This run uses the IHP SG13G2 PDK with a modified .lib file. The gates' delay, capacitance and power values were changed, so the results differ from those of the original IHP SG13G2. The other PDK files (.lef, .gds, wire RC) are unchanged.

===== config.mk =====
export PLATFORM = ihp-sg13g2
export DESIGN_NAME = cf_frame_sched
export DESIGN_NICKNAME = d
export VERILOG_FILES = /design/src/rtl/cf_pkg.sv /design/src/rtl/cf_pair_oreg.sv /design/src/rtl/cf_frame_sched.sv
export SDC_FILE = /design/constraint.sdc
export NUM_CORES = 1
export LEC_CHECK = 0
export BUFFER_PORTS_ARGS = -buffer_cell sg13g2_buf_2
export CAP_MARGIN = 20
export CORE_MARGIN = 20
export CORE_UTILIZATION = 50
export CTS_BUF_LIST = sg13g2_buf_2 sg13g2_buf_4 sg13g2_buf_8
export DETAILED_ROUTE_END_ITERATION = 8
export GPL_TIMING_DRIVEN = 0
export LIB_FILES = /design/modified/sg13g2_stdcell_typ_1p20V_25C.lib
export PLACE_DENSITY = 0.84
export SETUP_SLACK_MARGIN = 0.1
export SYNTH_ARGS = -nofsm -noshare
export SYNTH_HDL_FRONTEND = slang
export SYNTH_SLANG_ARGS = --single-unit
export TNS_END_PERCENT = 100

===== constraint.sdc =====
create_clock -name s00_axis_aclk -period 1.5 [get_ports s00_axis_aclk]
set_input_delay 0.075 -clock s00_axis_aclk [delete_from_list [all_inputs] [get_ports s00_axis_aclk]]
set_output_delay 0.075 -clock s00_axis_aclk [all_outputs]
set_load 0.1 [all_outputs]

===== src/rtl/cf_pkg.sv =====
// ============================================================================
// Module      : cf_pkg
// Description : Shared types and constants for the complex_filter frame
//               scheduler.
// Revision    : 1.0 - initial release
// ============================================================================
`default_nettype none

package cf_pkg;

    typedef enum logic [1:0] {
        IDLE  = 2'd0,
        RUN   = 2'd1,
        FLUSH = 2'd2
    } cf_state_t;

    localparam int FRAME_LEN_DEF = 1024;

    // Width of a counter that holds 0 .. frame_len-1, never narrower than 1.
    function automatic int cnt_width(input int frame_len);
        return (frame_len > 1) ? $clog2(frame_len) : 1;
    endfunction

    localparam int CNT_W = cnt_width(FRAME_LEN_DEF);

endpackage

`default_nettype wire


===== src/rtl/cf_pair_oreg.sv =====
// ============================================================================
// Module      : cf_pair_oreg
// Description : One-slot output register feeding two AXI-Stream masters that
//               share a beat; each port retires independently.
// Revision    : 1.0 - initial release
// ============================================================================
`default_nettype none

module cf_pair_oreg #(
    parameter int DATA_W = 64
) (
    input  logic              clk,
    input  logic              rst_n,
    input  logic              i_load,
    input  logic [DATA_W-1:0] i_data0,
    input  logic [DATA_W-1:0] i_data1,
    input  logic              i_last,
    output logic              o_can_load,
    output logic [DATA_W-1:0] o_m00_tdata,
    output logic              o_m00_tvalid,
    output logic              o_m00_tlast,
    input  logic              i_m00_tready,
    output logic [DATA_W-1:0] o_m01_tdata,
    output logic              o_m01_tvalid,
    output logic              o_m01_tlast,
    input  logic              i_m01_tready
);

    logic              r_valid;
    logic              r_taken0;
    logic              r_taken1;
    logic              r_last;
    logic [DATA_W-1:0] r_data0;
    logic [DATA_W-1:0] r_data1;

    logic w_done0;
    logic w_done1;

    // A port counts as done once it has taken the beat or is taking it now.
    always_comb begin
        w_done0    = r_taken0 | i_m00_tready;
        w_done1    = r_taken1 | i_m01_tready;
        o_can_load = ~r_valid | (w_done0 & w_done1);
    end

    always_ff @(posedge clk) begin
        if (!rst_n) begin
            r_valid  <= 1'b0;
            r_taken0 <= 1'b0;
            r_taken1 <= 1'b0;
            r_last   <= 1'b0;
            r_data0  <= '0;
            r_data1  <= '0;
        end else if (i_load) begin
            r_valid  <= 1'b1;
            r_taken0 <= 1'b0;
            r_taken1 <= 1'b0;
            r_last   <= i_last;
            r_data0  <= i_data0;
            r_data1  <= i_data1;
        end else if (r_valid) begin
            if (w_done0 && w_done1) begin
                r_valid  <= 1'b0;
                r_taken0 <= 1'b0;
                r_taken1 <= 1'b0;
            end else begin
                r_taken0 <= w_done0;
                r_taken1 <= w_done1;
            end
        end
    end

    assign o_m00_tdata  = r_data0;
    assign o_m00_tvalid = r_valid & ~r_taken0;
    assign o_m00_tlast  = r_last;
    assign o_m01_tdata  = r_data1;
    assign o_m01_tvalid = r_valid & ~r_taken1;
    assign o_m01_tlast  = r_last;

endmodule

`default_nettype wire


===== src/rtl/cf_frame_sched.sv =====
// ============================================================================
// Module      : cf_frame_sched
// Description : Joins the data and reference streams beat-for-beat, rebuilds
//               frame tlast, counts frames and flushes misaligned streams.
// Revision    : 1.0 - initial release
// ============================================================================
`default_nettype none

module cf_frame_sched
    import cf_pkg::*;
#(
    parameter int DATA_W    = 64,
    parameter int FRAME_LEN = FRAME_LEN_DEF,
    parameter int FCNT_W    = 16
) (
    input  logic              s00_axis_aclk,
    input  logic              s00_axis_aresetn,
    input  logic              ctrl_start,
    input  logic              ctrl_stop,
    input  logic [FCNT_W-1:0] ctrl_num_frames,
    input  logic [DATA_W-1:0] s00_axis_tdata,
    input  logic              s00_axis_tvalid,
    input  logic              s00_axis_tlast,
    output logic              s00_axis_tready,
    input  logic [DATA_W-1:0] s01_axis_tdata,
    input  logic              s01_axis_tvalid,
    input  logic              s01_axis_tlast,
    output logic              s01_axis_tready,
    output logic [DATA_W-1:0] m00_axis_tdata,
    output logic              m00_axis_tvalid,
    output logic              m00_axis_tlast,
    input  logic              m00_axis_tready,
    output logic [DATA_W-1:0] m01_axis_tdata,
    output logic              m01_axis_tvalid,
    output logic              m01_axis_tlast,
    input  logic              m01_axis_tready,
    output logic              sts_busy,
    output logic              sts_done,
    output logic              sts_err_align,
    output logic [FCNT_W-1:0] sts_frames
);

    localparam int                SCNT_W     = cnt_width(FRAME_LEN);
    localparam logic [SCNT_W-1:0] C_LAST_POS = SCNT_W'(FRAME_LEN - 1);
    localparam logic [SCNT_W-1:0] C_SCNT_ONE = SCNT_W'(1);
    localparam logic [FCNT_W:0]   C_FCNT_ONE = (FCNT_W + 1)'(1);

    cf_state_t         r_state;
    logic [SCNT_W-1:0] r_scnt;
    logic [FCNT_W-1:0] r_fcnt;
    logic [FCNT_W-1:0] r_num;
    logic              r_stop_req;
    logic              r_fin;
    logic              r_pend00;
    logic              r_pend01;
    logic              r_err;
    logic              r_done;

    logic              w_can_load;
    logic              w_fire;
    logic              w_at_end;
    logic              w_mis;
    logic              w_close;
    logic              w_stop_now;
    logic              w_fin_now;
    logic              w_p00_nxt;
    logic              w_p01_nxt;
    logic [FCNT_W:0]   w_fcnt_inc;

    always_comb begin
        w_fire     = (r_state == RUN) & s00_axis_tvalid & s01_axis_tvalid & w_can_load;
        w_at_end   = (r_scnt == C_LAST_POS);
        // Both tlasts must agree with the regenerated boundary, else the frame closes early.
        w_mis      = (s00_axis_tlast != w_at_end) | (s01_axis_tlast != w_at_end);
        w_close    = w_at_end | w_mis;
        w_fcnt_inc = {1'b0, r_fcnt} + C_FCNT_ONE;
        w_stop_now = r_stop_req | ctrl_stop;
        w_fin_now  = ((r_num != '0) && (w_fcnt_inc == {1'b0, r_num})) | w_stop_now;
        w_p00_nxt  = r_pend00 & ~((r_state == FLUSH) & s00_axis_tvalid & s00_axis_tlast);
        w_p01_nxt  = r_pend01 & ~((r_state == FLUSH) & s01_axis_tvalid & s01_axis_tlast);
    end

    assign s00_axis_tready = w_fire | ((r_state == FLUSH) & r_pend00);
    assign s01_axis_tready = w_fire | ((r_state == FLUSH) & r_pend01);

    always_ff @(posedge s00_axis_aclk) begin
        if (!s00_axis_aresetn) begin
            r_state    <= IDLE;
            r_scnt     <= '0;
            r_fcnt     <= '0;
            r_num      <= '0;
            r_stop_req <= 1'b0;
            r_fin      <= 1'b0;
            r_pend00   <= 1'b0;
            r_pend01   <= 1'b0;
            r_err      <= 1'b0;
            r_done     <= 1'b0;
        end else begin
            r_done <= 1'b0;
            case (r_state)
                IDLE: begin
                    if (ctrl_start) begin
                        r_state    <= RUN;
                        r_num      <= ctrl_num_frames;
                        r_fcnt     <= '0;
                        r_scnt     <= '0;
                        r_err      <= 1'b0;
                        r_stop_req <= 1'b0;
                        r_fin      <= 1'b0;
                        r_pend00   <= 1'b0;
                        r_pend01   <= 1'b0;
                    end
                end
                RUN: begin
                    if (ctrl_stop) begin
                        r_stop_req <= 1'b1;
                    end
                    if (w_fire) begin
                        if (w_close) begin
                            r_scnt <= '0;
                            if (!(&r_fcnt)) begin
                                r_fcnt <= w_fcnt_inc[FCNT_W-1:0];
                            end
                            if (w_mis) begin
                                r_err <= 1'b1;
                            end
                            // Early tlast on both streams leaves them aligned; only a lagging one needs flushing.
                            if (w_mis && !(s00_axis_tlast && s01_axis_tlast)) begin
                                r_state  <= FLUSH;
                                r_pend00 <= ~s00_axis_tlast;
                                r_pend01 <= ~s01_axis_tlast;
                                r_fin    <= w_fin_now;
                            end else if (w_fin_now) begin
                                r_state    <= IDLE;
                                r_done     <= 1'b1;
                                r_stop_req <= 1'b0;
                            end
                        end else begin
                            r_scnt <= r_scnt + C_SCNT_ONE;
                        end
                    end
                end
                FLUSH: begin
                    if (ctrl_stop) begin
                        r_stop_req <= 1'b1;
                    end
                    r_pend00 <= w_p00_nxt;
                    r_pend01 <= w_p01_nxt;
                    if (!w_p00_nxt && !w_p01_nxt) begin
                        if (r_fin || w_stop_now) begin
                            r_state    <= IDLE;
                            r_done     <= 1'b1;
                            r_stop_req <= 1'b0;
                        end else begin
                            r_state <= RUN;
                        end
                    end
                end
                default: r_state <= IDLE;
            endcase
        end
    end

    assign sts_busy      = (r_state != IDLE);
    assign sts_done      = r_done;
    assign sts_err_align = r_err;
    assign sts_frames    = r_fcnt;

    cf_pair_oreg #(
        .DATA_W (DATA_W)
    ) u_oreg (
        .clk          (s00_axis_aclk),
        .rst_n        (s00_axis_aresetn),
        .i_load       (w_fire),
        .i_data0      (s00_axis_tdata),
        .i_data1      (s01_axis_tdata),
        .i_last       (w_close),
        .o_can_load   (w_can_load),
        .o_m00_tdata  (m00_axis_tdata),
        .o_m00_tvalid (m00_axis_tvalid),
        .o_m00_tlast  (m00_axis_tlast),
        .i_m00_tready (m00_axis_tready),
        .o_m01_tdata  (m01_axis_tdata),
        .o_m01_tvalid (m01_axis_tvalid),
        .o_m01_tlast  (m01_axis_tlast),
        .i_m01_tready (m01_axis_tready)
    );

endmodule

`default_nettype wire

===== ihp-sg13g2_excerpts/config.mk =====
# From ihp-sg13g2/config.mk (excerpt)
# The design's config.mk overrides what is set with ?=.
export DONT_USE_CELLS += \
sg13g2_lgcp_1 \
sg13g2_sighold \
sg13g2_slgcp_1 \
sg13g2_dfrbp_2
export IO_PLACER_V ?= Metal2
export IO_PLACER_H ?= Metal3
export CORE_MARGIN ?= 17.5
export PLACE_DENSITY ?= 0.65
export MIN_ROUTING_LAYER    ?= Metal2
export MAX_ROUTING_LAYER    ?= Metal5

===== ihp-sg13g2_excerpts/tech.lef =====
# From ihp-sg13g2/lef/sg13g2_tech.lef (excerpt)
LAYER Metal1
  TYPE ROUTING ;
  DIRECTION HORIZONTAL ;
  PITCH 0.42 ;
  WIDTH 0.16 ;
END Metal1
LAYER Metal2
  TYPE ROUTING ;
  DIRECTION VERTICAL ;
  PITCH 0.48 ;
  WIDTH 0.20 ;
END Metal2
LAYER Metal3
  TYPE ROUTING ;
  DIRECTION HORIZONTAL ;
  PITCH 0.42 ;
  WIDTH 0.20 ;
END Metal3
LAYER Metal4
  TYPE ROUTING ;
  DIRECTION VERTICAL ;
  PITCH 0.48 ;
  WIDTH 0.20 ;
END Metal4
LAYER Metal5
  TYPE ROUTING ;
  DIRECTION HORIZONTAL ;
  PITCH 0.42 ;
  WIDTH 0.20 ;
END Metal5
# From ihp-sg13g2/lef/sg13g2_stdcell.lef (excerpt)
SITE CoreSite
  CLASS CORE ;
  SIZE 0.48 BY 3.78 ;
END CoreSite

===== ihp-sg13g2_excerpts/setRC.tcl =====
# From ihp-sg13g2/setRC.tcl (excerpt)
# Resistance in kohm and capacitance in pF, per um of wire. Final timing uses extracted values instead.
set_layer_rc -layer Metal2 -resistance 2.53519E-03 -capacitance 1.69121E-04
set_layer_rc -layer Metal3 -resistance 1.54329E-03 -capacitance 1.82832E-04
set_layer_rc -layer Metal4 -resistance 6.31424E-04 -capacitance 1.66454E-04
set_layer_rc -layer Metal5 -resistance 6.84051E-04 -capacitance 8.57431E-05
set_wire_rc -signal -resistance 2.07259E-03 -capacitance 1.73072E-04
set_wire_rc -clock -resistance 2.48603E-03 -capacitance 1.44812E-04

===== ihp-sg13g2_excerpts/modified/cells.lib =====
/* Modified .lib (not the original IHP SG13G2 values) */
/* Excerpt of the modified library that the flow read. Cells: for some kinds of gate, the type with
   the most total area after synthesis (run 1). It also covers part of the worst setup path after
   synthesis (run 1). Delay tables are given for some arcs of that path, cut to the rows and columns
   near its slews and loads. Where several tables fit an arc's edges, the slowest sets its delay;
   tables that set no delay on this path are left out. The other tables are samples, cut to their
   first index points. Other cells, attributes and tables are omitted. */
/* /design/modified/sg13g2_stdcell_typ_1p20V_25C.lib (modified) */
library (sg13g2_stdcell_typ_1p20V_25C) {
  delay_model : table_lookup;
  capacitive_load_unit (1,pf);
  leakage_power_unit : "1pW";
  time_unit : "1ns";
  voltage_unit : "1V";
  input_threshold_pct_fall : 50;
  input_threshold_pct_rise : 50;
  nom_voltage : 1.2;
  output_threshold_pct_fall : 50;
  output_threshold_pct_rise : 50;
  slew_lower_threshold_pct_fall : 20;
  slew_lower_threshold_pct_rise : 20;
  slew_upper_threshold_pct_fall : 80;
  slew_upper_threshold_pct_rise : 80;
  power_lut_template (POWER_7x7ds1) {
    variable_1 : input_transition_time;
    variable_2 : total_output_net_capacitance;
  }
  lu_table_template (TIMING_DELAY_7x7ds1) {
    variable_1 : input_net_transition;
    variable_2 : total_output_net_capacitance;
  }
  power_lut_template (passive_POWER_7x1ds1) {
    variable_1 : input_transition_time;
  }
  cell (sg13g2_a21oi_1) {
    area : 9.072;
    cell_leakage_power : 119.056;
    pin (Y) {
      direction : "output";
      function : "!((A1*A2)+B1)";
      internal_power () {
        related_pin : "B1";
        rise_power (POWER_7x7ds1) {
          index_1 ("0.0186, 0.0966");
          index_2 ("0.001, 0.0234, 0.039");
          values ( \
            "0.00178587, 0.00214219, 0.00210932", \
            "0.00173854, 0.00194401, 0.00198226" \
          );
        }
      }
    }
    pin (A1) {
      direction : "input";
      capacitance : 0.00247141;
      rise_capacitance : 0.00244845;
      fall_capacitance : 0.00249437;
    }
    pin (A2) {
      direction : "input";
      capacitance : 0.00250058;
      rise_capacitance : 0.00253857;
      fall_capacitance : 0.00246259;
    }
    pin (B1) {
      direction : "input";
      capacitance : 0.0023602;
      rise_capacitance : 0.00241802;
      fall_capacitance : 0.00230239;
    }
  }
  cell (sg13g2_a21oi_2) {
    area : 14.5152;
    pin (Y) {
      direction : "output";
      function : "!((A1*A2)+B1)";
      timing () {
        related_pin : "A2";
        timing_sense : negative_unate;
        timing_type : combinational;
        cell_rise (TIMING_DELAY_7x7ds1) {
          index_1 ("0.0186, 0.0966, 0.174");
          index_2 ("0.001, 0.0468, 0.078");
          values ( \
            "0.0387565, 0.141149, 0.2098", \
            "0.0596969, 0.166331, 0.235078", \
            "0.0718467, 0.187485, 0.256935" \
          );
        }
      }
    }
    pin (A1) {
      direction : "input";
      capacitance : 0.00476669;
      rise_capacitance : 0.00472165;
      fall_capacitance : 0.00481173;
    }
    pin (A2) {
      direction : "input";
      capacitance : 0.00498583;
      rise_capacitance : 0.00506052;
      fall_capacitance : 0.00491114;
    }
    pin (B1) {
      direction : "input";
      capacitance : 0.00462489;
      rise_capacitance : 0.00474095;
      fall_capacitance : 0.00450882;
    }
  }
  cell (sg13g2_and4_1) {
    area : 14.5152;
    cell_leakage_power : 195.963;
    pin (X) {
      direction : "output";
      function : "(A*B*C*D)";
      timing () {
        related_pin : "A";
        timing_sense : positive_unate;
        timing_type : combinational;
        cell_rise (TIMING_DELAY_7x7ds1) {
          index_1 ("0.0186, 0.0966");
          index_2 ("0.001, 0.0234, 0.039");
          values ( \
            "0.108094, 0.186817, 0.230107", \
            "0.136667, 0.216042, 0.259255" \
          );
        }
      }
    }
    pin (A) {
      direction : "input";
      capacitance : 0.00229868;
      rise_capacitance : 0.00228571;
      fall_capacitance : 0.00231165;
    }
    pin (B) {
      direction : "input";
      capacitance : 0.00242092;
      rise_capacitance : 0.00245435;
      fall_capacitance : 0.00238747;
    }
    pin (C) {
      direction : "input";
      capacitance : 0.00241645;
      rise_capacitance : 0.00245892;
      fall_capacitance : 0.00237399;
    }
    pin (D) {
      direction : "input";
      capacitance : 0.00242418;
      rise_capacitance : 0.0024758;
      fall_capacitance : 0.00237254;
    }
  }
  cell (sg13g2_buf_1) {
    area : 7.2576;
    cell_leakage_power : 104.801;
    pin (X) {
      direction : "output";
      function : "A";
    }
    pin (A) {
      direction : "input";
      capacitance : 0.00248973;
      rise_capacitance : 0.002522;
      fall_capacitance : 0.00245746;
    }
  }
  cell (sg13g2_buf_8) {
    area : 23.5872;
    pin (X) {
      direction : "output";
      function : "A";
      timing () {
        related_pin : "A";
        timing_sense : positive_unate;
        timing_type : combinational;
        cell_rise (TIMING_DELAY_7x7ds1) {
          index_1 ("0.3294, 0.6408, 1.263");
          index_2 ("0.001, 0.1872, 0.312");
          values ( \
            "0.135383, 0.206173, 0.244251", \
            "0.178538, 0.257737, 0.295197", \
            "0.237168, 0.331881, 0.368856" \
          );
        }
      }
    }
    pin (A) {
      direction : "input";
      capacitance : 0.00942236;
      rise_capacitance : 0.00957974;
      fall_capacitance : 0.00926499;
    }
  }
  cell (sg13g2_dfrbpq_1) {
    area : 48.9888;
    cell_leakage_power : 735.143;
    pin (Q) {
      direction : "output";
      function : "IQ";
      timing () {
        related_pin : "CLK";
        timing_sense : non_unate;
        timing_type : rising_edge;
        cell_rise (TIMING_DELAY_7x7ds1) {
          index_1 ("0.0186, 0.0966");
          index_2 ("0.108, 0.18");
          values ( \
            "0.615983, 0.884872", \
            "0.66726, 0.936321" \
          );
        }
      }
    }
    pin (CLK) {
      direction : "input";
      capacitance : 0.00249271;
      rise_capacitance : 0.00267242;
      fall_capacitance : 0.00228306;
      internal_power () {
        rise_power (passive_POWER_7x1ds1) {
          index_1 ("0.0186, 0.0966");
          values ( \
            "0.00784323, 0.00756895" \
          );
        }
      }
    }
    pin (D) {
      direction : "input";
      capacitance : 0.00127766;
      rise_capacitance : 0.00126858;
      fall_capacitance : 0.00128675;
    }
    pin (RESET_B) {
      direction : "input";
      capacitance : 0.00457799;
      rise_capacitance : 0.00458693;
      fall_capacitance : 0.00457054;
    }
    ff (IQ,IQN) {
      clear : "RESET_B'";
      clocked_on : "CLK";
      next_state : "D";
    }
  }
  cell (sg13g2_inv_1) {
    area : 5.4432;
    cell_leakage_power : 102.695;
    pin (Y) {
      direction : "output";
      function : "!(A)";
      timing () {
        related_pin : "A";
        timing_sense : negative_unate;
        timing_type : combinational;
        cell_rise (TIMING_DELAY_7x7ds1) {
          index_1 ("0.0186, 0.0966, 0.174");
          index_2 ("0.001, 0.0234, 0.039");
          values ( \
            "0.0273511, 0.112913, 0.170422", \
            "0.0529784, 0.169414, 0.229215", \
            "0.0657809, 0.21417, 0.280945" \
          );
        }
      }
    }
    pin (A) {
      direction : "input";
      capacitance : 0.00321154;
      rise_capacitance : 0.0032695;
      fall_capacitance : 0.0031536;
    }
  }
  cell (sg13g2_mux2_1) {
    area : 18.144;
    cell_leakage_power : 224.168;
    pin (X) {
      direction : "output";
      function : "(!S*A0)+(S*A1)";
      timing () {
        related_pin : "A0";
        timing_sense : positive_unate;
        timing_type : combinational;
        cell_fall (TIMING_DELAY_7x7ds1) {
          index_1 ("0.0186, 0.0966");
          index_2 ("0.001, 0.0234");
          values ( \
            "0.123425, 0.217952", \
            "0.163554, 0.259466" \
          );
        }
      }
    }
    pin (A0) {
      direction : "input";
      capacitance : 0.00264152;
      rise_capacitance : 0.00268186;
      fall_capacitance : 0.00260118;
    }
    pin (A1) {
      direction : "input";
      capacitance : 0.00274038;
      rise_capacitance : 0.00278056;
      fall_capacitance : 0.0027002;
    }
    pin (S) {
      direction : "input";
      capacitance : 0.00479779;
      rise_capacitance : 0.00484176;
      fall_capacitance : 0.00475383;
    }
  }
  cell (sg13g2_nand2_1) {
    area : 7.2576;
    cell_leakage_power : 89.3702;
    pin (Y) {
      direction : "output";
      function : "!(A*B)";
      internal_power () {
        related_pin : "B";
        rise_power (POWER_7x7ds1) {
          index_1 ("0.0186, 0.0966, 0.174");
          index_2 ("0.001, 0.0234");
          values ( \
            "0.00147698, 0.00158869", \
            "0.00136147, 0.00148561", \
            "0.00144956, 0.00143892" \
          );
        }
      }
    }
    pin (A) {
      direction : "input";
      capacitance : 0.00274163;
      rise_capacitance : 0.00278126;
      fall_capacitance : 0.00270201;
    }
    pin (B) {
      direction : "input";
      capacitance : 0.00282921;
      rise_capacitance : 0.00294123;
      fall_capacitance : 0.00271719;
    }
  }
  cell (sg13g2_nand3_1) {
    area : 9.072;
    pin (Y) {
      direction : "output";
      function : "!(A*B*C)";
      timing () {
        related_pin : "C";
        timing_sense : negative_unate;
        timing_type : combinational;
        cell_fall (TIMING_DELAY_7x7ds1) {
          index_1 ("0.0186, 0.0966");
          index_2 ("0.001, 0.0234, 0.039");
          values ( \
            "0.0468639, 0.157861, 0.234063", \
            "0.0679722, 0.183486, 0.260097" \
          );
        }
      }
    }
    pin (A) {
      direction : "input";
      capacitance : 0.00273578;
      rise_capacitance : 0.00276995;
      fall_capacitance : 0.00270161;
    }
    pin (B) {
      direction : "input";
      capacitance : 0.00285902;
      rise_capacitance : 0.00295916;
      fall_capacitance : 0.00275887;
    }
    pin (C) {
      direction : "input";
      capacitance : 0.00283021;
      rise_capacitance : 0.00294524;
      fall_capacitance : 0.00271519;
    }
  }
  cell (sg13g2_nor2_1) {
    area : 7.2576;
    cell_leakage_power : 126.873;
    pin (Y) {
      direction : "output";
      function : "!(A+B)";
      timing () {
        related_pin : "A";
        timing_sense : negative_unate;
        timing_type : combinational;
        cell_rise (TIMING_DELAY_7x7ds1) {
          index_1 ("0.0186, 0.0966, 0.174");
          index_2 ("0.001, 0.0234");
          values ( \
            "0.0339778, 0.140063", \
            "0.0531446, 0.165272", \
            "0.0635591, 0.187269" \
          );
        }
      }
    }
    pin (A) {
      direction : "input";
      capacitance : 0.00291905;
      rise_capacitance : 0.00289169;
      fall_capacitance : 0.00294641;
    }
    pin (B) {
      direction : "input";
      capacitance : 0.0028023;
      rise_capacitance : 0.00287306;
      fall_capacitance : 0.00273153;
    }
  }
  cell (sg13g2_o21ai_1) {
    area : 9.072;
    cell_leakage_power : 134.238;
    pin (Y) {
      direction : "output";
      function : "!((A1+A2)*B1)";
      timing () {
        related_pin : "A1";
        timing_sense : negative_unate;
        timing_type : combinational;
        cell_rise (TIMING_DELAY_7x7ds1) {
          index_1 ("0.0186, 0.0966");
          index_2 ("0.001, 0.0234, 0.039");
          values ( \
            "0.0895676, 0.29966, 0.443519", \
            "0.127767, 0.343083, 0.48732" \
          );
        }
      }
    }
    pin (A1) {
      direction : "input";
      capacitance : 0.00300068;
      rise_capacitance : 0.00308312;
      fall_capacitance : 0.00291824;
    }
    pin (A2) {
      direction : "input";
      capacitance : 0.00297313;
      rise_capacitance : 0.00313951;
      fall_capacitance : 0.00280676;
    }
    pin (B1) {
      direction : "input";
      capacitance : 0.00285657;
      rise_capacitance : 0.00293666;
      fall_capacitance : 0.00277648;
    }
  }
  cell (sg13g2_or2_1) {
    area : 9.072;
    cell_leakage_power : 151.661;
    pin (X) {
      direction : "output";
      function : "(A+B)";
    }
    pin (A) {
      direction : "input";
      capacitance : 0.00219719;
      rise_capacitance : 0.00218878;
      fall_capacitance : 0.00220559;
    }
    pin (B) {
      direction : "input";
      capacitance : 0.00204444;
      rise_capacitance : 0.00209057;
      fall_capacitance : 0.00199829;
    }
  }
  cell (sg13g2_or4_1) {
    area : 14.5152;
    pin (X) {
      direction : "output";
      function : "(A+B+C+D)";
      timing () {
        related_pin : "A";
        timing_sense : positive_unate;
        timing_type : combinational;
        cell_fall (TIMING_DELAY_7x7ds1) {
          index_1 ("0.0186, 0.0966, 0.174");
          index_2 ("0.001, 0.0234");
          values ( \
            "0.162103, 0.237764", \
            "0.184884, 0.260527", \
            "0.201317, 0.277505" \
          );
        }
      }
    }
    pin (A) {
      direction : "input";
      capacitance : 0.00230319;
      rise_capacitance : 0.00231491;
      fall_capacitance : 0.00229147;
    }
    pin (B) {
      direction : "input";
      capacitance : 0.00222246;
      rise_capacitance : 0.0022537;
      fall_capacitance : 0.00219123;
    }
    pin (C) {
      direction : "input";
      capacitance : 0.00219331;
      rise_capacitance : 0.00223868;
      fall_capacitance : 0.00214794;
    }
    pin (D) {
      direction : "input";
      capacitance : 0.00212024;
      rise_capacitance : 0.00221305;
      fall_capacitance : 0.00202743;
    }
  }
  cell (sg13g2_tiehi) {
    area : 7.2576;
    cell_leakage_power : 80.1312;
    pin (L_HI) {
      direction : "output";
      function : "1";
    }
  }
  cell (sg13g2_xnor2_1) {
    area : 14.5152;
    cell_leakage_power : 257.092;
    pin (Y) {
      direction : "output";
      function : "!(A^B)";
      timing () {
        related_pin : "A";
        timing_sense : positive_unate;
        timing_type : combinational;
        when : "B";
        cell_rise (TIMING_DELAY_7x7ds1) {
          index_1 ("0.0186, 0.0966");
          index_2 ("0.001, 0.0234, 0.039");
          values ( \
            "0.0867805, 0.167675, 0.219153", \
            "0.123653, 0.205719, 0.257451" \
          );
        }
      }
    }
    pin (A) {
      direction : "input";
      capacitance : 0.00579044;
      rise_capacitance : 0.00582463;
      fall_capacitance : 0.00575626;
    }
    pin (B) {
      direction : "input";
      capacitance : 0.00524096;
      rise_capacitance : 0.0052629;
      fall_capacitance : 0.00521902;
    }
  }
}

The following results are with the modified .lib, not the original.
======== Word level (Yosys, flattened, before mapping) ========
Cells that the tools add are included.
storage, ports and cells
  register bits after elaboration ......... 182
  memories kept ........................... 0
  bits in latches ......................... 0
  bits in read-only memories .............. 0
  memory bits (writable) .................. 0
  logic and storage cells ................. 141
  input bits .............................. 154
cells by class
  order comparisons ....................... 0
  add/subtract/negate cells ............... 2
  $mul .................................... 0
  eq/ne operators ......................... 14
  muxes and demuxes ....................... 54
  shift-type cells ........................ 0
  reductions and logical operators ........ 24
  divide/modulo/power cells ............... 0
  bitwise logic cells ..................... 31
operator list
  operator                                                                 count
  16-bit 2-to-1 mux                                                        4
  1-bit 2-to-1 mux                                                         32
  16-bit one-hot mux with 2 select lines                                   1
  10-bit 2-to-1 mux                                                        3
  5-bit AND reduction                                                      5
  10-bit one-hot mux with 2 select lines                                   1
  16-bit by 1-bit adder with 17-bit output, second input constant          1
  17-bit by 16-bit == test with 1-bit output                               1
  16-bit AND reduction                                                     1
  16-bit nonzero test                                                      1
  1-bit AND                                                                14
  2-bit 2-to-1 mux                                                         6
  10-bit by 1-bit adder with 10-bit output, second input constant          1
  10-bit == test, second input constant                                    1
  1-bit bitwise OR                                                         9
  1-bit one-hot mux with 3 select lines                                    3
  2-bit inequality test, second input constant                             4
  1-bit inverter                                                           8
  2-bit by 1-bit inequality test with 1-bit output, second input constant  3
  1-bit one-hot mux with 2 select lines                                    3
  2-bit one-hot mux with 3 select lines                                    1
  1-bit logical AND                                                        5
  2-bit AND reduction                                                      2
  2-bit nonzero test                                                       2
  other kinds (10)                                                         13

======== Longest topological paths before layout ========
Gate-level depths: netlist (run 1).
  word-level depth ........................ 9
  depth in mapped cells ................... 11

======== Hierarchy ========
Synthesis (run 1) repeated with hierarchy kept, for this count alone.
unflattened totals
  cell total of the unflattened synthesis .. 927
  area, all modules ....................... 16790.3 um^2
modules (own cells, without submodules)
  module          instances  cells an instance  area each (um^2)
  cf_pair_oreg    1          578                11272.9
  cf_frame_sched  1          349                5517.5

======== Least setup slack after synthesis (run 1) ========
No wires, ideal clock.
  path type ............................... reg2reg
  from .................................... register r_fcnt[10] (netlist: sts_frames[10])
  to ...................................... register r_fin
  buffers on the path ..................... 1
  setup time .............................. 161 ps
  setup slack ............................. -343 ps
  data arrival time ....................... 1682 ps
  cell stages (with the launch flop) ...... 9
  data required time ...................... 1339 ps
  cell sequence ........................... dfrbpq_1 -> buf_8 -> xnor2_1 -> mux2_1 -> mux2_1 -> nor2_1 -> nand3_1 -> or4_1 -> a21oi_2
between the ends
  word-level cells in the longest chain between the ends .. 8
RTL lines
  what                                        RTL line               text
  start: declaration                          cf_frame_sched.sv:50   logic [FCNT_W-1:0] r_fcnt;
  start signal: assignment                    cf_frame_sched.sv:122  r_fcnt <= w_fcnt_inc[FCNT_W-1:0];
  16-bit by 1-bit adder with 17-bit output    cf_frame_sched.sv:76   w_fcnt_inc = {1'b0, r_fcnt} + C_FCNT_ONE;
  17-bit by 16-bit == test with 1-bit output  cf_frame_sched.sv:78   w_fin_now = ((r_num != '0) && (w_fcnt_inc == {1'b0, r_num})) | w_stop_now;
  1-bit logical AND                           cf_frame_sched.sv:78
  1-bit bitwise OR                            cf_frame_sched.sv:78
  1-bit 2-to-1 mux                            cf_frame_sched.sv:128  if (w_mis && !(s00_axis_tlast && s01_axis_tlast)) begin
  1-bit 2-to-1 mux                            cf_frame_sched.sv:119  if (w_close) begin
  1-bit 2-to-1 mux                            cf_frame_sched.sv:118  if (w_fire) begin
  1-bit one-hot mux with 2 select lines       cf_frame_sched.sv:100  case (r_state)
  end signal: assignment                      cf_frame_sched.sv:132  r_fin <= w_fin_now;
  end: declaration                            cf_frame_sched.sv:53   logic r_fin;
No other way between the ends. The select of a mux whose other input is x is not followed.
A chain may end at the register's enable or synchronous reset.

======== Final worst setup path (run 1) ========
  from .................................... register u_oreg.r_taken1
  to ...................................... register r_scnt[7]
between the ends
  word-level cells in the longest chain between the ends .. 6
RTL lines
  what                                    RTL line               text
  start: declaration                      cf_pair_oreg.sv:31     logic r_taken1;
  start signal: assignment                cf_pair_oreg.sv:68     r_taken1 <= w_done1;
  1-bit bitwise OR                        cf_pair_oreg.sv:42     w_done1 = r_taken1 | i_m01_tready;
  1-bit AND                               cf_pair_oreg.sv:43     o_can_load = ~r_valid | (w_done0 & w_done1);
  1-bit bitwise OR                        cf_pair_oreg.sv:43
  1-bit AND                               cf_frame_sched.sv:71   w_fire = (r_state == RUN) & s00_axis_tvalid & s01_axis_tvalid & w_can_load;
  2-bit inequality test (no source line)  -
  3-bit AND reduction (no source line)    -
  end signal: assignment                  cf_frame_sched.sv:139  r_scnt <= r_scnt + C_SCNT_ONE;
  end: declaration                        cf_frame_sched.sv:49   logic [SCNT_W-1:0] r_scnt;
No other way between the ends.

======== The excerpt's cells in the synthesized netlist (run 1) ========
cells by type
  cell type                      count  total area (um^2)
  dfrbpq_1                       182    8916.0
  nand2_1                        314    2278.9
  a21oi_1                        174    1578.5
  buf_1                          46     333.8
  nor2_1                         37     268.5
  o21ai_1                        23     208.7
  xnor2_1                        11     159.7
  nand3_1                        17     154.2
  buf_8                          6      141.5
  mux2_1                         6      108.9
  inv_1                          18     98.0
  and4_1                         4      58.1
  or2_1                          6      54.4
  a21oi_2                        2      29.0
  or4_1                          2      29.0
  tiehi                          1      7.3
  types not in the excerpt (21)  126    1436.8
  total                          975    15861.3

======== Slew, load and delay along the worst setup path after synthesis (run 1) ========
No wires, ideal clock.
launch
  path type ............................... reg2reg
  clock arrival at the launching flip-flop .. 0.0000 ns
arc by arc
  cell type  pins      edges         input slew (ns)  load (pF)  arc delay (ns)  arrival at the output (ns)
  dfrbpq_1   CLK -> Q  rise -> rise  0.0000           0.1096     0.6096          0.6096
  buf_8      A -> X    rise -> rise  0.6056           0.0252     0.1838          0.7935
  xnor2_1    A -> Y    rise -> rise  0.0446           0.0076     0.1231          0.9166
  mux2_1     S -> X    rise -> fall  0.1163           0.0026     0.2313          1.1479
  mux2_1     A0 -> X   fall -> fall  0.0449           0.0058     0.1575          1.3054
  nor2_1     A -> Y    fall -> rise  0.0554           0.0030     0.0525          1.3579
  nand3_1    C -> Y    rise -> fall  0.0392           0.0079     0.0869          1.4448
  or4_1      A -> X    fall -> fall  0.0740           0.0049     0.1915          1.6363
  a21oi_2    A2 -> Y   fall -> rise  0.0420           0.0013     0.0456          1.6819
at the end point
  data arrival time ....................... 1.6819 ns
  data required time ...................... 1.3388 ns
  setup slack ............................. -0.3431 ns

The following results are with the modified .lib, not the original.
==> metrics.txt, run 1 <==
status complete, but fails checks; failing checks max-fanout violations, negative setup slack; Core Box Area between 0.03 and 0.04 sq mm; Well Taps 0; Sink Count 182; Peak supply drop 7.902 mV; dpl hpwl about 35000 um; clk buf depth 3; final period utilization 109.8%; vias in the first global route 10534; synth unique cells 37; worst r2r path cells 15; NumNets Final just under 2000; grt total ovfl 0; largest fanout on the critical path 5; num rows 46; Synth Register Bits around 180; synthesized area 0.01586 sq mm; hold slack 0.02979 ns; max-fanout violation count 1; Die ar. 0.04757 sq mm; Syn. warnings 1; CP startpoint u_oreg.r_taken1$_SDFFE_PP0P_; crit path kind flip-flop to flip-flop; Reg-to-Reg End r_scnt[7]$_SDFFE_PN0P_; Worst EP arrival 1.75 ns; IO Pins 307; fin. max-slew vios 0; Mapped Cells 975; number of buffers created by CTS just under 50; filler instances 712; dpl ws -0.4157 ns; top-area cell type share of the netlist area 56.21%; HP Class input port to flip-flop; end point of the critical path r_scnt[7]$_SDFFE_PN0P_; dpl cell area 0.02046 sq mm; Max Cap Viol 0; top cell type by total area after synthesis dfrbpq_1; DR vias/cell 6.308; Area contributors post-synth dfrbpq_1 56%, nand2_1 14%, a21oi_1 10%, buf_1 2.1%, nor2_1 1.7%; clock-pin slew on the worst setup and hold paths 0.03 ns; worst slew pin tran 0.2905 ns; TritonRoute pass-1 iters 5; ANT cells 0; die width 218.1 um; Worst Path Required between 1.5 and 2 ns; GRT Total Usage 15.79%; Clock Root Buffer buf_8; TritonCTS clock tree done; first-pass GRT wire length around 84000 um; Core Util, Final 91.27%; Leak slightly below 600 nW; largest net degree at the start of global routing 17; Layout area overhead 77.71%; Reg2Reg Setup Slack -0.15 ns; final cell count without fillers between 1500 and 2000; RePlAce Congestion 0.6261; die height 218.1 um; Layout Skew 0.01223 ns; via count 11607; RSZ-0062 raised after global routing true; Iteration-0 DRC Markers approximately 1400; Final ANT Viol Nets 0; Achievable Freq 607.3 MHz; setup violators final about 140; WL per Instance around 37 um; CP Capture Type flip-flop; CTS H-tree lvls 5; layout cell share with drive strength beyond 1 43.70%; Initial Utilization between 50% and 60%; DRC viols 0; PortBufs 305; placed cells 1521; Syn Area/Cell 16.27 sq um; final wirelength 68090 um; Setup crit start kind flip-flop; power per cell area 407.2 mW/mm^2; sequential area share after synthesis 56.21%; Final Hold Viols 0; Final WS setup -0.1467 ns; worst rel slew slack 88.41%; antenna violations before repair 0; Clock Latency Late Sink approximately 0.28 ns; Design Area, Final approximately 0.028 sq mm; setup TNS -8.898 ns; total power draw 11.48 mW; crit path time final 1.647 ns; Synth Flop Type dfrbpq_1; worst flop-to-flop path startpoint u_oreg.r_taken1$_SDFFE_PP0P_
flip-flops by register name, indices dropped and copies added (netlist names):
name                flops
r_fin                   1
r_num                  16
r_pend00                1
r_pend01                1
r_scnt                 10
r_state                 2
r_stop_req              1
sts_done                1
sts_err_align           1
sts_frames             16
u_oreg.o_m00_tdata     64
u_oreg.o_m00_tlast      1
u_oreg.o_m01_tdata     64
u_oreg.r_taken0         1
u_oreg.r_taken1         1
u_oreg.r_valid          1
critical path: stages, from the launching register on:
cell and delay [ns]:
dfrbpq_2 0.25, nor2_2 0.03, o21ai_1 0.19, buf_1 0.12, buf_1 0.07, buf_1 0.06
buf_1 0.06, buf_1 0.05, buf_2 0.08, a21oi_2 0.05, buf_8 0.07, nor3_2 0.10
buf_2 0.10, nand2_2 0.04, xor2_1 0.13, nor2_1 0.08
where the power goes:
part | switching [mW] | total [mW] | internal (mW)
registers | 0.0812 | 4.89 | 4.81
logic | 1.12 | 2.02 | 0.901
clock network | 1.62 | 4.56 | 2.94
total | 2.82 | 11.5 | 8.65
cell usage after synthesis, drive strengths merged, types with 4 or more instances:
library cell	n
nand2	316
dfrbpq	182
a21oi	176
buf	75
nor2	38
o21ai	23
inv	18
nand3	17
nand4	13
nand2b	12
nor2b	12
nor3	12
nor4	11
xnor2	11
a221oi	8
xor2	8
a21o	6
a22oi	6
mux2	6
or2	6
and2	5
and4	4
cell families (layout without fill, tap and decap cells):
logic type	Yosys count	in the layout	share of synthesized area, %
and+or+nand+nor	455	455	23.04
buffers and inverters	93	777	5.205
muxes	6	6	0.6864
other	1	182	0.04576
xor gates and xnor gates	19	19	1.739
DFF	182	182	56.21
AOI/OAI and AO/OA	219	219	13.07
layer usage:
layer	wire length, um	GRT usage [%]
Metal3	24940	21.29
Metal5	163	0
Metal4	10380	2.565
Metal2	32600	42.02
cell type report:
type / instances / area [sq um] / share of cell area [%]
buffer: 75 / 1390 / 4.931
clock buffer: 60 / 1256 / 4.454
timing repair buffer: 624 / 7737 / 27.45
sequential: 182 / 8961 / 31.79
multi-input combinational: 699 / 7423 / 26.33
tie: 182 / 1321 / 4.686
inverter: 18 / 99.79 / 0.3540
placed cells by master (no fill, tap or decap), types with 6 or more instances in the layout:
master	netlist	routed
buf_2	15	354
tiehi	1	182
nand2_1	314	180
dfrbpq_1	182	157
dlygate4sd3_1	0	149
nand2_2	2	136
a21oi_2	2	136
buf_1	46	129
buf_8	6	73
buf_16	0	42
a21oi_1	174	40
nor2_1	37	29
dfrbpq_2	0	25
o21ai_1	23	23
inv_1	18	17
nand3_1	17	17
nand4_1	13	13
buf_4	8	12
nand2b_1	12	12
xnor2_1	11	11
nor2b_1	11	11
nor2_2	1	9
xor2_1	8	8
a221oi_1	8	8
nor3_1	11	7
nor4_2	4	7
or2_1	6	6
a21o_1	6	6
a22oi_1	6	6
how the worst min path moves through the flow:
stage,cells after the start,slack (ns),start,end
detailed placement,3,0.23,s01_axis_tdata[48],u_oreg.o_m01_tdata[48]$_SDFFE_PN0P_
global placement,3,0.23,s01_axis_tdata[14],u_oreg.o_m01_tdata[14]$_SDFFE_PN0P_
CTS,3,0.001,s00_axis_tlast,r_pend00$_SDFFE_PN0P_
floorplan,2,0.17,ctrl_num_frames[0],r_num[0]$_SDFFE_PN0P_
global route,3,0.01,s01_axis_tlast,r_pend01$_SDFFE_PN0P_
finish,3,0.03,s01_axis_tlast,r_pend01$_SDFFE_PN0P_
timing repair:
action / 4_1_cts / 5_1_grt
gates cloned: 0 / 0
endpoints found under the hold margin: 148 / 0
hold buffers: 149 / 0
setup buffers: 66 / 44
pin swaps: 104 / 86
endpoints found under the setup margin: 140 / 176
resized for setup: 290 / 214
No activity file was read; power rests on OpenSTA's default activity.
==> run 2, diff against run 1 <==
Settings changed: REMOVE_ABC_BUFFERS set to 1.
The following results are with the modified .lib, not the original.
==> metrics.txt, run 2 (synthesized netlist as in run 1, its figures left out) <==
PortBufs 306; failing checks max-fanout violations, negative setup slack; GRT Total Usage 14.83%; largest net degree at the start of global routing 17; Reg-to-Reg End r_pend01$_SDFFE_PN0P_; status complete, but fails checks; clock-pin slew on the worst setup and hold paths about 0.03 ns; Initial Utilization 51.36%; crit path time final around 1.5 ns; Layout area overhead 66.19%; Worst EP arrival 1.62 ns; Final ANT Viol Nets 0; placed cells around 1500; layout cell share with drive strength beyond 1 34.74%; Gate power share 16.3%; clk buf depth 3; critical path's slowest cell dfrbpq_1; number of buffers created by CTS 49; end point of the critical path r_pend01$_SDFFE_PN0P_; critical path's top delay family buffers and inverters; P_int about 8.5 mW; Iteration-0 DRC Markers 1219; largest fanout on the critical path 4; most common cell after layout, fill and taps aside buf_2; Achievable Freq 658.8 MHz; antenna violations before repair 0; worst flop-to-flop path startpoint r_state[0]$_SDFFE_PN0P_; power share of the clock group 40.2%; worst r2r path cells 13; Reg2Reg Setup Slack -0.02 ns; ANT cells 0; via count 11349; first-pass GRT wire length roughly 80000 um; Worst Path Required 1.60 ns; max-fanout violation count 1; NumNets Final 1928; setup violators final 4; Core Box Area 0.03088 sq mm; Well Taps 0; CTS H-tree lvls 5; total power draw 11.21 mW; final wirelength 64140 um; IO Pins 307; RSZ-0062 raised after global routing true; vias in the first global route 10427; worst slew pin tran 0.2393 ns; worst rel slew slack about nine tenths; Max Cap Viol 0; Final Hold Viols 0; filler instances 846; DR vias/cell about 6.4; DRC viols 0; Final WS setup -0.01783 ns; Leak 698.3 nW; num rows 46; CP Capture Type flip-flop; Most Frequent Cell on Critical Path buf_2; fin. max-slew vios 0; setup TNS -0.02561 ns; hold_sp s00_axis_tlast; TritonCTS clock tree done; Sink Count between 150 and 200; die width about 220 um; Setup crit start kind flip-flop; hold slack 0.04139 ns; crit-path cells buf_2 > nor2b_2 > buf_8 > buf_1 > nand3_1 > a221oi_1 > buf_2 > buf_2 > buf_8 > nand2_2 > and2_1 > o21ai_1 > a21oi_1; CP peak stage delay between 0.2 and 0.25 ns; Die ar. 0.04757 sq mm; Psw roughly 2.7 mW; RePlAce Congestion about 0.64; switching share of total power 24.06%; WL per Instance roughly 36 um; TritonRoute pass-1 iters 6; Worst path depth 13; CP startpoint r_state[0]$_SDFFE_PN0P_; final cell count without fillers 1782; final period utilization 101.2%; grt total ovfl 0; die height 218.1 um; Buf/Inv on CP 6; crit path kind flip-flop to flip-flop; most frequent cells in the layout 332 x buf_2, 253 x nand2_1, 182 x tiehi; HP Class input port to flip-flop; Clock Latency Late Sink 0.28 ns; Flop pwr share roughly 44%; Layout Skew roughly 0.0094 ns; power per cell area 425.2 mW/mm^2; Clock Root Buffer buf_8; dpl hpwl 33370 um; Peak supply drop 11.11 mV
==> run 2: cell count changes in the layout (fill, tap and decap cells not counted), moves of 3 or more <==
cell      previous run  this run
a21oi_1             40       107
a21oi_2            136        69
buf_1              129       107
buf_16              42        21
buf_2              354       332
buf_4               12        15
buf_8               73        77
dfrbpq_1           157       162
dfrbpq_2            25        20
nand2_1            180       253
nand2_2            136        63
nor2_1              29        32
nor2_2               9         6
==> run 2: power by group through the flow <==
stage / combinational [mW] / clock, mW / sequential (mW)
floorplan: 0.332 / 0 / 5.25
detailed placement: 1.11 / 0 / 4.89
global placement: 1.06 / 0 / 4.89
CTS: 1.50 / 4.37 / 4.86
global route: 1.89 / 4.71 / 4.88
finish: 1.82 / 4.51 / 4.88
==> run 2: worst min-delay path by stage <==
stage | to | slack, ns | cells after the start
after floorplan | u_oreg.r_taken1$_SDFFE_PP0P_ | 0.17 | 2
after CTS | r_pend00$_SDFFE_PN0P_ | 0.003 | 3
after global routing | r_pend01$_SDFFE_PN0P_ | 0.03 | 3
final | r_pend00$_SDFFE_PN0P_ | 0.04 | 3
after global placement | u_oreg.o_m00_tdata[35]$_SDFFE_PN0P_ | 0.23 | 3
after detailed placement | u_oreg.o_m01_tdata[46]$_SDFFE_PN0P_ | 0.23 | 3
==> run 2: layout make-up <==
class                   count  area, sq um  share of cell area, %
repair buffers            642         7962                  30.20
inverters                  18        97.98                 0.3717
multi-input cells         699         6780                  25.72
clock buffers              59         1246                  4.729
tie cells                 182         1321                  5.011
flip-flops and latches    182         8952                  33.96
==> run 2: repair_timing <==
action,CTS,global route
cloned,0,0
setup buffers,46,45
pin swaps,35,96
resized for setup,130,213
hold buffers,149,0
setup endpoints to repair,162,122
hold endpoints to repair,148,0
==> run 2: tightest hold or removal path, cell delays in order <==
cell,delay (ns)
buf_2,0.08
nand2b_1,0.07
a21oi_1,0.04
==> run 2: metrics by stage <==
step | setup WS (ns) | utilization, % | cell area, sq um
floorplan | -1.092 | - | 16450
global placement | -2.213 | 62.25 | 19220
detailed placement | -0.4550 | 64.51 | 19920
CTS | 0.05348 | 79.48 | 24550
global route | -0.07550 | 85.36 | 26360
finish | -0.01783 | 85.36 | 26360
==> run 2: routing by layer <==
layer	routed length, um	track usage (%)	part of all wire (%)	up-vias
Metal2	30120	38.61	47	5429
Metal1	-	-	-	4818
Metal4	8735	2.187	14	26
Metal3	25000	20.58	39	1076
Metal5	284	0.2469	0.44	-
==> run 3, diff against run 2 <==
Settings changed: ABC_AREA set to 1, CTS_BUF_LIST sg13g2_buf_2 sg13g2_buf_4 sg13g2_buf_8 to unset, CTS_CLUSTER_DIAMETER set to 80, PLACE_DENSITY 0.84 to 0.85.
The following results are with the modified .lib, not the original.
==> metrics.txt, run 3 <==
Final WS setup -0.9017 ns; top-count cell post-synth inv_1; DR WL Metal4 14800 um; DRC viols 0; synthesized area approximately 0.015 sq mm; Mapped Cells approximately 990; Syn Area/Cell 15.71 sq um; setup TNS -58.41 ns; Clock Root Buffer buf_8; crit path kind flip-flop to flip-flop; Layout area overhead 85.84%; IO Pins 307; sequential area share after synthesis between 50% and 60%; clk buf depth 3; Setup crit start kind flip-flop; worst rel slew slack 88.93%; die height 215.9 um; Core Util, Final 96.21%; Leak 525.3 nW; Design Area, Final around 0.029 sq mm; TritonRoute pass-1 iters 5; Compound-Gate Fraction of Synth Area 20.30%; RSZ-0062 raised after global routing true; fin. max-slew vios 0; dpl hpwl 30940 um; Iteration-0 DRC Markers 1859; CP peak stage delay 0.26 ns; Initial Utilization 51.77%; status complete, but fails checks; die width 215.9 um; number of buffers created by CTS 49; Multi-input gate area 0.005363 sq mm; Most Frequent Cell on Critical Path buf_1; DR vias/cell 6.779; synth unique cells 31; Peak supply drop 9.215 mV; most frequent cells in the layout 345 x buf_2, 182 x tiehi, 175 x dfrbpq_1; XOR/XNOR share of the synthesized area less than 1%; Worst Path Required 1.64 ns; dpl ws -1.219 ns; antenna violations before repair 0; ANT cells 0; Syn. warnings 1; top cell type by total area after synthesis dfrbpq_1; largest family of logic cells by synthesized area compound AO/OA/AOI/OAI gates; setup violators final between 150 and 200; mux share of post-synthesis cell area 0%; largest net degree at the start of global routing 17; WL per Instance 40.69 um; num rows 45; final cell count without fillers 1906; HP Class input port to flip-flop; NumNets Final about 2000; hold slack 0.05576 ns; Layout Skew slightly above 0.01 ns; Area contributors post-synth dfrbpq_1 58%, a21oi_1 10%, o21ai_1 9.0%, inv_1 6.4%, nand2_1 3.1%; via count 12920; Metal2 WL about 34000 um; final wirelength 77560 um; worst slew pin tran ~0.28 ns; Synth Register Bits ~180; max-fanout violation count 1; total power draw 13.81 mW; Core Box Area between 0.02 and 0.03 sq mm; Final Hold Viols 0; critical path's slowest cell dfrbpq_2; dpl cell area 0.01967 sq mm; Well Taps 0; TritonCTS clock tree done; Buf/Inv on CP 23; Simple-Gate Fraction of Synth Area 11.65%; power per cell area 480.3 mW/mm^2; filler instances about 420; Achievable Freq 416.4 MHz; PortBufs 306; vias in the first global route 10618; critical path's top delay family buffers and inverters; WL Metal3 28430 um; Post-synth top cells 183 x inv_1, 182 x dfrbpq_1, 175 x a21oi_1, 153 x o21ai_1, 66 x nand2_1; final period utilization 160.1%; Synth Flop Type dfrbpq_1; most common cell after layout, fill and taps aside buf_2; Sink Count between 150 and 200; clock-pin slew on the worst setup and hold paths 0.03 ns; top-area cell type share of the netlist area 57.64%; grt total ovfl 0; Die ar. between 0.04 and 0.05 sq mm; layout cell share with drive strength beyond 1 about a third; RePlAce Congestion 0.6280; FF/Latch Area 0.008929 sq mm; largest fanout on the critical path 5; Max Cap Viol 0; placed cells 1502; CTS H-tree lvls 5; Worst EP arrival 2.54 ns; CP Capture Type flip-flop; failing checks max-fanout violations, negative setup slack; first-pass GRT wire length 85860 um; Clock Latency Late Sink 0.34 ns; crit path time final 2.402 ns; GRT Total Usage 16.66%; Final ANT Viol Nets 0
## run 3: cell count changes in the layout (fill, tap and decap cells not counted), moves of 20 or more
cell and delta:
o21ai_1 +130, inv_1 +155, a21oi_2 -43, buf_1 +46
nor3_2 +20, nand2_1 -199, buf_16 +59, a21oi_1 +49
nor2_2 +21, nand2_2 -45
## run 3: worst paths after layout
check	cells after the start	slack [ns]	from	end
worst max-delay path	28	-0.90	r_state[0]$_SDFFE_PN0P_	r_pend01$_SDFFE_PN0P_
worst min-delay path	3	0.06	ctrl_num_frames[13]	r_num[13]$_SDFFE_PN0P_
worst max register to register	28	-0.90	r_state[0]$_SDFFE_PN0P_	r_pend01$_SDFFE_PN0P_
worst min register to register	2	0.37	u_oreg.o_m01_tdata[28]$_SDFFE_PN0P_	u_oreg.o_m01_tdata[28]$_SDFFE_PN0P_
## run 3: area by class of cell
class | instances | area share (%)
Clock buffer | 59 | 5.484
Timing Repair Buffer | 743 | 36.42
Tie cell | 182 | 4.595
Sequential cell | 182 | 31.06
Multi-Input combinational cell | 554 | 18.66
Inverter | 186 | 3.793
## run 3: cells by family after synthesis
family                    count (synthesis)
AOI/OAI and AO/OA                       340
xor gates and xnor gates                  2
buffers and inverters                   248
DFF                                     182
other                                     1
and+or+nand+nor                         212
## run 3: per-layer routing
| metal | share of wire [%] | up-vias | global-route usage, % |
|---|---|---|---|
| Metal3 | 37 | 1647 | 22.49 |
| Metal5 | 0.70 | - | 0 |
| Metal1 | - | 5017 | - |
| Metal4 | 19 | 115 | 2.847 |
| Metal2 | 44 | 6141 | 43.97 |
## run 3: what timing repair did
action / CTS / global route
pin swaps: 43 / 85
gates cloned: 0 / 0
hold endpoints to repair: 145 / 0
gates resized for setup: 251 / 197
endpoints found under the setup margin: 168 / 176
hold buffers: 145 / 0
setup buffers: 100 / 100
## run 3: worst reg2reg max path: cells and delay by family (launching register included)
kind | cells | stage delay, ns
buffers and inverters | 23 | 1.56
AOI/OAI and AO/OA | 1 | 0.04
DFF | 1 | 0.26
and+or+nand+nor | 4 | 0.34
## run 3: power by group
group	internal (mW)	switching, mW
Clock	3.76	1.89
Combinational	1.31	1.78
Sequential	4.91	0.157
